--- src/rtl/vlb_walk_arb.sv ---
// ---------------------------------------------------------------------------
// vlb_walk_arb
//
// Shares a single page-table memory port between N_REQ VLB miss requesters.
// Each port owns one slot that holds a pending miss (idx, vpn). Slots are
// served round-robin, one walk at a time. A walk fetches the 64 B line that
// holds the 64-bit PTE, decodes it and returns a fill pulse to the owning
// port. Any port can kill its pending or in-flight miss.
//
// Optional build macro:
//   VLB_WALK_ARB_BARE_EN - when defined, a grant made while satp_i[63:60]==0
//                          (bare mode) skips memory and returns an identity
//                          fill (mpn = vpn, vld=1, err=0, attr=4'hF).
//
// Ports:
//   clock, reset             clock and synchronous active-high reset
//   req_i_valid/_bits_*      per-port miss request (idx, vpn), packed per port
//   kill_i                   per-port kill
//   busy_o                   per-port slot occupied
//   resp_o_valid             one-hot fill pulse
//   resp_o_bits_*            fill payload (zero while no pulse)
//   mem_req_o_*              line-address request channel (valid/ready)
//   mem_resp_i_*             line-data response channel (valid/ready)
//   satp_i                   [63:60] translation mode, [43:0] root PPN
// ---------------------------------------------------------------------------
module vlb_walk_arb #(
    parameter int N_REQ = 2,
    parameter int IDX_W = 4,
    parameter int VPN_W = 52,
    parameter int MPN_W = 52,
    parameter int MCN_W = 58
) (
    input  logic                     clock,
    input  logic                     reset,
    input  logic [N_REQ-1:0]         req_i_valid,
    input  logic [N_REQ*IDX_W-1:0]   req_i_bits_idx,
    input  logic [N_REQ*VPN_W-1:0]   req_i_bits_vpn,
    input  logic [N_REQ-1:0]         kill_i,
    output logic [N_REQ-1:0]         busy_o,
    output logic [N_REQ-1:0]         resp_o_valid,
    output logic [IDX_W-1:0]         resp_o_bits_idx,
    output logic                     resp_o_bits_vld,
    output logic                     resp_o_bits_err,
    output logic [MPN_W-1:0]         resp_o_bits_mpn,
    output logic [3:0]               resp_o_bits_attr,
    input  logic                     mem_req_o_ready,
    output logic                     mem_req_o_valid,
    output logic [MCN_W-1:0]         mem_req_o_bits_mcn,
    output logic                     mem_resp_i_ready,
    input  logic                     mem_resp_i_valid,
    input  logic [511:0]             mem_resp_i_bits_data,
    input  logic [63:0]              satp_i
);

    localparam int GW = $clog2(N_REQ);

    typedef enum logic [1:0] {
        S_IDLE = 2'd0,
        S_REQ  = 2'd1,
        S_WAIT = 2'd2,
        S_RESP = 2'd3
    } state_t;

    state_t state_reg, state_next;

    // Slot storage
    logic [N_REQ-1:0] slot_valid_reg;
    logic [IDX_W-1:0] slot_idx_reg [N_REQ];
    logic [VPN_W-1:0] slot_vpn_reg [N_REQ];

    // Per-slot decode
    logic [N_REQ-1:0] slot_granted;
    logic [N_REQ-1:0] eligible;

    // Arbitration
    logic [GW-1:0]    rr_reg;
    logic [GW-1:0]    grant_reg;
    logic [GW-1:0]    pick;
    logic [GW-1:0]    hi_pick;
    logic [GW-1:0]    lo_pick;
    logic             hi_found;
    logic             found;
    logic [GW-1:0]    rr_after;

    // Walk context
    logic             killed_reg;
    logic             bare_reg;
    logic [MCN_W-1:0] mcn_reg;
    logic [2:0]       wsel_reg;
    logic [63:0]      pte_reg;

    logic [VPN_W-1:0] pick_vpn;
    logic [VPN_W-1:0] grant_vpn;
    logic [IDX_W-1:0] grant_idx;
    logic [63:0]      mcn_sum;
    logic             bare_hit;
    logic             resp_fire;

    // Decoded fill payload before output gating
    logic             fill_vld;
    logic             fill_err;
    logic [3:0]       fill_attr;
    logic [MPN_W-1:0] fill_mpn;

    // -----------------------------------------------------------------------
    // Per-slot combinational decode
    // -----------------------------------------------------------------------
    generate
        for (genvar gi = 0; gi < N_REQ; gi++) begin : g_slot
            // The granted slot is locked from IDLE-exit until the RESP cycle.
            assign slot_granted[gi] = (state_reg != S_IDLE) && (grant_reg == GW'(gi));
            // A slot killed in the same cycle must not win arbitration.
            assign eligible[gi]     = slot_valid_reg[gi] && !kill_i[gi];
            assign busy_o[gi]       = slot_valid_reg[gi];
        end
    endgenerate

    // -----------------------------------------------------------------------
    // Slot registers
    // -----------------------------------------------------------------------
    always_ff @(posedge clock) begin
        if (reset) begin
            slot_valid_reg <= '0;
            for (int p = 0; p < N_REQ; p++) begin
                slot_idx_reg[p] <= '0;
                slot_vpn_reg[p] <= '0;
            end
        end else begin
            for (int p = 0; p < N_REQ; p++) begin
                if (slot_granted[p]) begin
                    // Locked while walking; kill only marks the walk (below),
                    // and new requests are dropped. Release at end of walk.
                    if (state_reg == S_RESP) begin
                        slot_valid_reg[p] <= 1'b0;
                    end
                end else if (req_i_valid[p] && (!slot_valid_reg[p] || kill_i[p])) begin
                    // Kill together with a request discards the old miss and
                    // keeps the new one.
                    slot_valid_reg[p] <= 1'b1;
                    slot_idx_reg[p]   <= req_i_bits_idx[p*IDX_W +: IDX_W];
                    slot_vpn_reg[p]   <= req_i_bits_vpn[p*VPN_W +: VPN_W];
                end else if (kill_i[p]) begin
                    slot_valid_reg[p] <= 1'b0;
                end
            end
        end
    end

    // -----------------------------------------------------------------------
    // Round-robin pick: lowest eligible index at or above rr, else lowest
    // eligible index overall (wrap-around). Descending loop so the last
    // assignment is the lowest index.
    // -----------------------------------------------------------------------
    always_comb begin
        hi_found = 1'b0;
        hi_pick  = '0;
        found    = 1'b0;
        lo_pick  = '0;
        for (int i = N_REQ - 1; i >= 0; i--) begin
            if (eligible[i]) begin
                if (GW'(i) >= rr_reg) begin
                    hi_found = 1'b1;
                    hi_pick  = GW'(i);
                end
                found   = 1'b1;
                lo_pick = GW'(i);
            end
        end
        pick = hi_found ? hi_pick : lo_pick;
    end

    assign rr_after  = (int'(grant_reg) == N_REQ - 1) ? '0 : grant_reg + GW'(1);

    assign pick_vpn  = slot_vpn_reg[pick];
    assign grant_vpn = slot_vpn_reg[grant_reg];
    assign grant_idx = slot_idx_reg[grant_reg];

    // Line number of the PTE: root table base (in lines) plus vpn/8, since
    // eight 64-bit PTEs share one 64 B line.
    assign mcn_sum = {14'b0, satp_i[43:0], 6'b0} + 64'(pick_vpn >> 3);

`ifdef VLB_WALK_ARB_BARE_EN
    assign bare_hit = (satp_i[63:60] == 4'd0);
`else
    assign bare_hit = 1'b0;
`endif

    // -----------------------------------------------------------------------
    // FSM state register
    // -----------------------------------------------------------------------
    always_ff @(posedge clock) begin
        if (reset) begin
            state_reg <= S_IDLE;
        end else begin
            state_reg <= state_next;
        end
    end

    // -----------------------------------------------------------------------
    // FSM next state and outputs
    // -----------------------------------------------------------------------
    always_comb begin
        state_next         = state_reg;
        mem_req_o_valid    = 1'b0;
        mem_req_o_bits_mcn = '0;
        mem_resp_i_ready   = 1'b0;
        resp_fire          = 1'b0;
        case (state_reg)
            S_IDLE: begin
                if (found) begin
                    state_next = bare_hit ? S_RESP : S_REQ;
                end
            end
            S_REQ: begin
                mem_req_o_valid    = 1'b1;
                mem_req_o_bits_mcn = mcn_reg;
                if (mem_req_o_ready) begin
                    state_next = S_WAIT;
                end
            end
            S_WAIT: begin
                mem_resp_i_ready = 1'b1;
                if (mem_resp_i_valid) begin
                    state_next = S_RESP;
                end
            end
            S_RESP: begin
                resp_fire  = !killed_reg;
                state_next = S_IDLE;
            end
            default: begin
                state_next = S_IDLE;
            end
        endcase
    end

    // -----------------------------------------------------------------------
    // Walk context registers
    // -----------------------------------------------------------------------
    always_ff @(posedge clock) begin
        if (reset) begin
            rr_reg     <= '0;
            grant_reg  <= '0;
            killed_reg <= 1'b0;
            bare_reg   <= 1'b0;
            mcn_reg    <= '0;
            wsel_reg   <= '0;
            pte_reg    <= '0;
        end else begin
            case (state_reg)
                S_IDLE: begin
                    if (found) begin
                        grant_reg  <= pick;
                        mcn_reg    <= mcn_sum[MCN_W-1:0];
                        wsel_reg   <= pick_vpn[2:0];
                        bare_reg   <= bare_hit;
                        killed_reg <= 1'b0;
                    end
                end
                S_REQ: begin
                    if (kill_i[grant_reg]) begin
                        killed_reg <= 1'b1;
                    end
                end
                S_WAIT: begin
                    if (kill_i[grant_reg]) begin
                        killed_reg <= 1'b1;
                    end
                    if (mem_resp_i_valid) begin
                        pte_reg <= mem_resp_i_bits_data[{wsel_reg, 6'b0} +: 64];
                    end
                end
                S_RESP: begin
                    killed_reg <= 1'b0;
                    rr_reg     <= rr_after;
                end
                default: begin
                    killed_reg <= 1'b0;
                end
            endcase
        end
    end

    // -----------------------------------------------------------------------
    // Fill decode; a PTE marked valid but with no permission bits is flagged
    // as malformed.
    // -----------------------------------------------------------------------
    always_comb begin
        if (bare_reg) begin
            fill_vld  = 1'b1;
            fill_err  = 1'b0;
            fill_attr = 4'hF;
            fill_mpn  = MPN_W'(grant_vpn);
        end else begin
            fill_vld  = pte_reg[0];
            fill_attr = pte_reg[4:1];
            fill_err  = pte_reg[0] && (pte_reg[4:1] == 4'd0);
            fill_mpn  = pte_reg[10 +: MPN_W];
        end
    end

    assign resp_o_valid     = resp_fire ? (N_REQ'(1) << grant_reg) : '0;
    assign resp_o_bits_idx  = resp_fire ? grant_idx : '0;
    assign resp_o_bits_vld  = resp_fire && fill_vld;
    assign resp_o_bits_err  = resp_fire && fill_err;
    assign resp_o_bits_attr = resp_fire ? fill_attr : 4'd0;
    assign resp_o_bits_mpn  = resp_fire ? fill_mpn : '0;

    // Bits of the PTE, satp and address sum that the walk does not consume.
    logic unused_bits;
    assign unused_bits = ^{satp_i, mcn_sum, pte_reg};

endmodule

--- config.mk ---
export PLATFORM = asap7
export DESIGN_NAME = vlb_walk_arb
export DESIGN_NICKNAME = d
export VERILOG_FILES = /design/src/rtl/vlb_walk_arb.sv
export SDC_FILE = /design/constraint.sdc
export NUM_CORES = 1
export LEC_CHECK = 0
export BUFFER_PORTS_ARGS = -buffer_cell BUFx4_ASAP7_75t_R
export CAP_MARGIN = 20
export CORE_MARGIN = 1
export CORE_UTILIZATION = 30
export CORNER = WC
export CTS_CLUSTER_SIZE = 24
export DETAILED_ROUTE_END_ITERATION = 12
export PLACE_DENSITY = 0.64
export SLEW_MARGIN = 25
export SYNTH_ARGS = -nofsm -noshare
export SYNTH_HDL_FRONTEND = slang
export SYNTH_SLANG_ARGS = --single-unit
--- constraint.sdc ---
# times in ps, capacitances in fF
create_clock -name clock -period 1110 [get_ports clock]
set_input_delay 333 -clock clock [delete_from_list [all_inputs] [get_ports clock]]
set_output_delay 333 -clock clock [all_outputs]
set_load 1 [all_outputs]
==> results of run 1 <==
## power groups by stage
| stage | clock network [uW] | logic (uW) | registers, uW |
|---|---|---|---|
| 2_1_floorplan | 0 | 254 | 240 |
| 3_3_place_gp | 0 | 312 | 247 |
| 3_5_place_dp | 0 | 314 | 247 |
| 4_1_cts | 163 | 315 | 241 |
| 5_1_grt | 169 | 339 | 239 |
| 6_report | 160 | 325 | 238 |
## stage by stage
step,util (%),area (sq um),total power (uW),hold slack [ps]
after floorplan,-,286.7,494.6,85.96
after global placement,36.75,348.8,559.1,88.57
after detailed placement,36.82,349.5,561.2,88.32
after CTS,37.49,355.8,719.4,89.43
after global routing,38.03,361.0,748.0,90.17
final,38.03,361.0,722.8,88.60
## cell type report
| class | instances | area (sq um) | share of cell area [%] |
|---|---|---|---|
| sequential | 231 | 67.45 | 18.68 |
| timing repair buffer | 800 | 85.02 | 23.55 |
| inverter | 298 | 13.21 | 3.659 |
| clock buffer | 22 | 5.555 | 1.539 |
| tie | 7 | 0.3062 | 0.08482 |
| clock inverter | 6 | 0.8311 | 0.2302 |
| tap | 286 | 8.340 | 2.310 |
| multi-input combinational | 1663 | 180.3 | 49.94 |
## critical path, delay by kind of cell (launching register included)
family / cells / cell delay [ps]
and+or+nand+nor: 3 / 224
buffers and inverters: 2 / 183
DFF: 1 / 123
## cell usage after synthesis, drive strengths merged, types with 2 or more instances
cell,n,area share (%)
OA31,17,1.3
AO21,61,1.9
XOR2,19,1.1
AO22,22,1.0
OR4,28,1.0
MAJ,40,1.8
INV,298,4.6
NAND2,389,12
NAND3,2,0.11
OA21,46,1.6
BUF,347,9.0
AND2,39,1.2
AND3,65,2.0
OR2,32,1.0
AOI21,18,0.73
XNOR2,59,3.4
AO211,10,0.81
OA22,2,0.10
AO221,19,0.97
OR5,2,0.081
DFFHQN,231,24
NOR2,125,3.8
OR3,154,4.7
AOI211,68,4.2
OA211,423,17
AND5,3,0.12
OAI21,14,0.57
## how the worst max path moves through the flow
stage / start / end / slack [ps] / cells past startpoint
floorplan: kill_i[1] / mcn_reg[34] / 6 / 18
global placement: kill_i[1] / mcn_reg[48] / 5 / 16
detailed placement: kill_i[1] / mcn_reg[48] / 3 / 16
CTS: state_reg[1] / resp_o_bits_mpn[47] / 98 / 5
global route: state_reg[1] / resp_o_bits_mpn[36] / 73 / 5
finish: state_reg[1] / resp_o_bits_mpn[47] / 108 / 5
## cells by family (layout without fill, tap and decap cells)
logic type               Yosys count  in the layout  share of synthesized area (%)
XOR/XNOR                          78             78                          4.449
flip-flops                       231            231                          23.52
other                              1              7                        0.01527
buffers and inverters            645           1126                          13.55
AND/OR/NAND/NOR                  841            841                          26.01
AO/OA/AOI/OAI                    703            703                          30.55
adder cells (fa/ha/maj)           41             41                          1.904
## metal layers
| metal | global-route usage [%] | up-vias | wire length (um) |
|---|---|---|---|
| M1 | - | 9528 | - |
| M2 | 23.49 | 13280 | 3660 |
| M3 | 19.25 | 1599 | 4319 |
| M4 | 4.937 | 474 | 1271 |
| M5 | 4.625 | 0 | 794 |
| M6 | 0 | 0 | 0 |
| M7 | 0 | - | 0 |
==> metrics.md, run 1 <==
| Metric | Value |
|---|---|
| Maxcap violations | 0 |
| Sw frac | 32.04% |
| Most frequent cells in the layout | 737 x BUFx4, 423 x OA211x2, 389 x NAND2x1, 293 x INVx1, 228 x DFFHQNx1 |
| Syn Inst Count | 2540 |
| Row Count | 114 |
| Setup CP Type | reg2out |
| Antenna Nets Post-Route | 0 |
| Worst hold start | pte_reg[43] |
| I/O pins | 822 |
| Max FFs per register | 104 |
| Maximum vdd drop | 980.9 uV |
| DP Cell Count | 3268 |
| Skew-Pair Late Insertion Delay | 126 ps |
| Asr flop ratio synth | 0% |
| Final weighted congestion in routability-driven placement | 0.5944 |
| Clock Path Buffers | 3 |
| Worst-path fanout max | 29 |
| Non-filler instance count after layout | 3313 |
| Tot GR Track Use | 10.59% |
| Drt pass-1 iters | 4 |
| Post-CTS sizing | 0 |
| Pint | 486.5 uW |
| Fin. max-slew vios | 0 |
| Initial core utilization | 30.18% |
| CTS tree | built |
| Synth Cell Area | 286.5 sq um |
| Min-Delay Endpoint | pte_reg[43] |
| Clock Skews | 14.13 ps |
| Final Worst Setup Slack | 108.0 ps |
| Sequential share of power | 32.9% |
| Hold/Removal Path Class | reg2reg |
| Die W | 32.90 um |
| Largest net degree at the start of global routing | 101 |
| Commonest non-fill, non-tap cell in the layout | BUFx4 |
| Crit path top cell by count | NOR2x1 |
| Detailed-route DRC error count | 0 |
| Static leakage power | 4.669 uW |
| TritonCTS buffer count | 16 |
| Cells along the critical path | NOR2x1 > NAND2x1 > BUFx3 > NOR2x1 > BUFx4 |
| Net load switching power | 231.6 uW |
| RSZ-0062 raised after global routing | no |
| Worst Hold Depth | 1 |
| Top FF cell, synth | DFFHQNx1 |
| CP required | 777 ps |
| Synthesis-to-finish area growth | 26.01% |
| Clk pin slew, worst setup/hold paths | 25 ps |
| Power share of the combinational group | 44.9% |
| Final setup fails | 0 |
| RR Startpoint | rr_reg |
| Fin crit share | 90.27% |
| Drt wl/cell | 3.032 um |
| H-tree depth | 1 |
| Clk root buf | BUFx8 |
| Setup TNS | 0 ps |
| Initial DRC Count | 605 |
| DP Worst Slack | 3.386 ps |
| Relative slew slack | 29.47% |
| Arr. time, crit path | 669 ps |
| Vias in the first global route | 21890 |
| Syn_area_per_cell | 0.1128 sq um |
| Layout Nets | 3714 |
| Yosys cell types | 43 |
| Pwr Density | 2002 nW/um^2 |
| Worst-Margin Slew | 225.7 ps |
| R2r setup slk | 212 ps |
| Reg-to-reg endpoint | mcn_reg[36] |
| Share of cells above drive strength 1 | 50.08% |
| Vias per cell | 7.510 |
| Status | finished, final reports clean |
| First-pass GRT wire length | 13960 um |
| Worst R2R Path Depth | 15 |
| Slowest stage delay, CP | 130 ps |
| Fmax | 998.0 MHz |
| Die H | 32.90 um |
| Post-synthesis sequential area ratio | 23.52% |
| Clk sink count | 231 |
| Yosys warning total | 1 |
| DPL Wire Length | 8021 um |
| Core area | 949.1 sq um |
| Highest-delay cell along the critical path | BUFx3 |
| Antenna Cells | 0 |
| Crit path capture type | primary output |
| Clock power frac | 22.1% |
| Port buffer count | 738 |
| Startpoint types | flip-flop |
| WL final | 10040 um |
| Vias | 24880 |
| Endpoints failing hold | 0 |
| # fillers | 4778 |
| DIE AREA | 1082 sq um |
| Final min period | 1002 ps |
| Seq cells post-synth | 231 |
| Postcts setup bufs | 0 |
| GRT overflow | 0 |
| Hold-fix buffers, CTS | 0 |
Note: power is estimated with default switching activity, not from simulation.
==> run 2: changes to the inputs <==
--- a/config.mk
+++ b/config.mk
@@ -7,12 +7,14 @@
 export LEC_CHECK = 0
 export BUFFER_PORTS_ARGS = -buffer_cell BUFx4_ASAP7_75t_R
 export CAP_MARGIN = 20
+export CELL_PAD_IN_SITES_DETAIL_PLACEMENT = 1
+export CELL_PAD_IN_SITES_GLOBAL_PLACEMENT = 2
 export CORE_MARGIN = 1
-export CORE_UTILIZATION = 30
+export CORE_UTILIZATION = 28
 export CORNER = WC
 export CTS_CLUSTER_SIZE = 24
 export DETAILED_ROUTE_END_ITERATION = 12
-export PLACE_DENSITY = 0.64
+export PLACE_DENSITY = 0.88
 export SLEW_MARGIN = 25
 export SYNTH_ARGS = -nofsm -noshare
 export SYNTH_HDL_FRONTEND = slang
==> run 2 against run 1 <==
Worst setup slack gained 30 ps. Core utilization down 2.8 points. Fmax is 3.1% higher. Register-to-register slack about the same. Sequential share of layout area is 0.13 points higher. Sequential power is essentially flat. Non-clock buffer count is 3 lower. Total power rose by 0.79%. Routed wire length up 5.3%. Critical path depth grew 11.
==> metrics.md, run 2 (same netlist as run 1, synthesis figures left out) <==
| Metric | Value |
|---|---|
| Clk pin slew, worst setup/hold paths | 23 ps (was 25 ps) |
| CTS tree | built (unchanged) |
| Pwr Density | 2033 nW/um^2 (was 2002 nW/um^2) |
| Reg-to-reg endpoint | mcn_reg[48] (was mcn_reg[36]) |
| Wl on M2 | 3899 um (was 3660 um) |
| Skew-Pair Late Insertion Delay | 130 ps (was 126 ps) |
| Maxcap violations | 0 (unchanged) |
| Die H | 33.99 um (was 32.90 um) |
| Clock power frac | 23.1% (was 22.1%) |
| Antenna Nets Post-Route | 0 (unchanged) |
| Final weighted congestion in routability-driven placement | 0.5896 (was 0.5944) |
| RSZ-0062 raised after global routing | no (unchanged) |
| Fin. max-slew vios | 0 (unchanged) |
| Cells along the critical path | BUFx4 > OR2x6 > AO21x2 > AO221x1 > INVx1 > FAx1 > BUFx2 > AO221x1 > AO22x2 > OR5x1 > AND5x1 > OR4x1 > AND2x2 > OA21x2 > OR4x1 > AND5x1 (was NOR2x1 > NAND2x1 > BUFx3 > NOR2x1 > BUFx4) |
| Worst Hold Depth | 1 (unchanged) |
| Net load switching power | 235.7 uW (was 231.6 uW) |
| I/O pins | 822 (unchanged) |
| Crit path capture type | flip-flop (was primary output) |
| First-pass GRT wire length | 14860 um (was 13960 um) |
| # fillers | 6160 (was 4778) |
| Worst R2R Path Depth | 15 (unchanged) |
| Maximum vdd drop | 906.5 uV (was 980.9 uV) |
| Max FFs per register | 104 (unchanged) |
| Worst-Margin Slew | 242.5 ps (was 225.7 ps) |
| Clock Skews | 14.84 ps (was 14.13 ps) |
| Drt wl/cell | 3.183 um (was 3.032 um) |
| RR Startpoint | rr_reg (unchanged) |
| Final Util | 35.25% (was 38.03%) |
| Slowest stage delay, CP | 71 ps (was 130 ps) |
| Detailed-route DRC error count | 0 (unchanged) |
| CP Buf/Inv Count | 3 (was 2) |
| Final Worst Setup Slack | 137.7 ps (was 108.0 ps) |
| Clock Path Buffers | 3 (unchanged) |
| M3 routed WL | 4752 um (was 4319 um) |
| H-tree depth | 1 (unchanged) |
| Final Total Pwr | 728.4 uW (was 722.8 uW) |
| Final min period | 972.3 ps (was 1002 ps) |
| Fmax | 1028 MHz (was 998.0 MHz) |
| Postcts setup bufs | 0 (unchanged) |
| Startpoint types | input pin (was flip-flop) |
| Synthesis-to-finish area growth | 25.11% (was 26.01%) |
| Hold/Removal Path Class | reg2reg (unchanged) |
| Vias in the first global route | 23080 (was 21890) |
| Status | finished, final reports clean (unchanged) |
| Vias per cell | 7.519 (was 7.510) |
| Sw frac | 32.36% (was 32.04%) |
| Initial DRC Count | 539 (was 605) |
| Core area | 1017 sq um (was 949.1 sq um) |
| Setup CP Type | in2reg (was reg2out) |
| Post-CTS sizing | 0 (unchanged) |
| Clk sink count | 231 (unchanged) |
| Hold slack | 88.36 ps (was 88.60 ps) |
| Port buffer count | 738 (unchanged) |
| Commonest non-fill, non-tap cell in the layout | BUFx4 (unchanged) |
| R2r setup slk | 213 ps (was 212 ps) |
| Largest net degree at the start of global routing | 96 (was 101) |
| Most frequent cells in the layout | 737 x BUFx4, 423 x OA211x2, 389 x NAND2x1, 293 x INVx1, 228 x DFFHQNx1 (unchanged) |
| Fin crit share | 87.60% (was 90.27%) |
| Die W | 33.99 um (was 32.90 um) |
| WL final | 10580 um (was 10040 um) |
| Vias | 24980 (was 24880) |
| Cell family with most CP delay | simple AND/OR/NAND/NOR gates (unchanged) |
| Clk root buf | BUFx8 (unchanged) |
| Worst hold start | mcn_reg[5] (was pte_reg[43]) |
| DPL Wire Length | 8458 um (was 8021 um) |
| Share of cells above drive strength 1 | 50.07% (was 50.08%) |
| Tot GR Track Use | 10.56% (was 10.59%) |
| Static leakage power | 4.582 uW (was 4.669 uW) |
| Setup TNS | 0 ps (unchanged) |
| Row Count | 118 (was 114) |
| Arr. time, crit path | 1089 ps (was 669 ps) |
| Endpoints failing hold | 0 (unchanged) |
| Power share of the combinational group | 43.9% (was 44.9%) |
| Relative slew slack | 24.21% (was 29.47%) |
| TritonCTS buffer count | 17 (was 16) |
| Min-Delay Endpoint | mcn_reg[5] (was pte_reg[43]) |
| Antenna Cells | 0 (unchanged) |
| Highest-delay cell along the critical path | OR5x1 (was BUFx3) |
| Worst-path fanout max | 5 (was 29) |
| Final setup fails | 0 (unchanged) |
| DP Worst Slack | 6.955 ps (was 3.386 ps) |
| Pint | 488.1 uW (was 486.5 uW) |
| Sequential share of power | 33.0% (was 32.9%) |
| CP required | 1227 ps (was 777 ps) |
| GRT overflow | 0 (unchanged) |
| M4 Wirelength | 1178 um (was 1271 um) |
| Drt pass-1 iters | 4 (unchanged) |
| Hold-fix buffers, CTS | 0 (unchanged) |
| Initial core utilization | 28.17% (was 30.18%) |
| Layout Nets | 3712 (was 3714) |
| DIE AREA | 1155 sq um (was 1082 sq um) |
==> run 2: cell types whose count changed in the layout (fill, tap and decap cells not counted), moves of 4 or more <==
cell and delta:
BUFx6f +4, BUFx12f -4, BUFx16f -6, BUFx2 +6
==> run 2: worst max path at each step <==
stage | slack [ps] | startpoint | depth (start not counted) | endpoint
global placement | 9 | kill_i[1] | 16 | mcn_reg[48]
finish | 138 | kill_i[1] | 16 | mcn_reg[48]
CTS | 135 | state_reg[1] | 5 | resp_o_bits_mpn[29]
detailed placement | 7 | kill_i[1] | 16 | mcn_reg[48]
global route | 100 | state_reg[1] | 5 | resp_o_bits_mpn[29]
floorplan | 6 | kill_i[1] | 18 | mcn_reg[34]
==> run 2: stage by stage <==
stage	cells	instance area, sq um
6_report	3322	358.4
5_1_grt	3322	358.4
4_1_cts	3316	356.8
3_5_place_dp	3286	350.2
3_3_place_gp	3282	349.5
2_1_floorplan	2546	286.7
==> run 2: per-layer routing <==
metal / track usage (%) / vias to the layer above
M1: - / 9527
M2: 22.42 / 13550
M3: 20.31 / 1425
M4: 5.019 / 473
M5: 4.080 / 4
M6: 0.05334 / 4
M7: 0 / -
==> run 2: final cells by class <==
| class | instances | area (sq um) | share of cell area [%] |
|---|---|---|---|
| timing repair buffer | 797 | 81.94 | 22.86 |
| clock buffer | 23 | 5.803 | 1.619 |
| tap | 296 | 8.631 | 2.408 |
| sequential | 231 | 67.45 | 18.82 |
| inverter | 298 | 13.19 | 3.682 |
| multi-input combinational | 1663 | 180.3 | 50.30 |
| tie | 7 | 0.3062 | 0.08543 |
| clock inverter | 7 | 0.8019 | 0.2238 |
==> run 2: power groups by stage <==
stage / Combinational, uW / Clock (uW) / Sequential, uW
6_report: 320 / 168 / 240
5_1_grt: 335 / 178 / 241
4_1_cts: 318 / 173 / 240
3_5_place_dp: 316 / 0 / 246
3_3_place_gp: 314 / 0 / 246
2_1_floorplan: 254 / 0 / 240
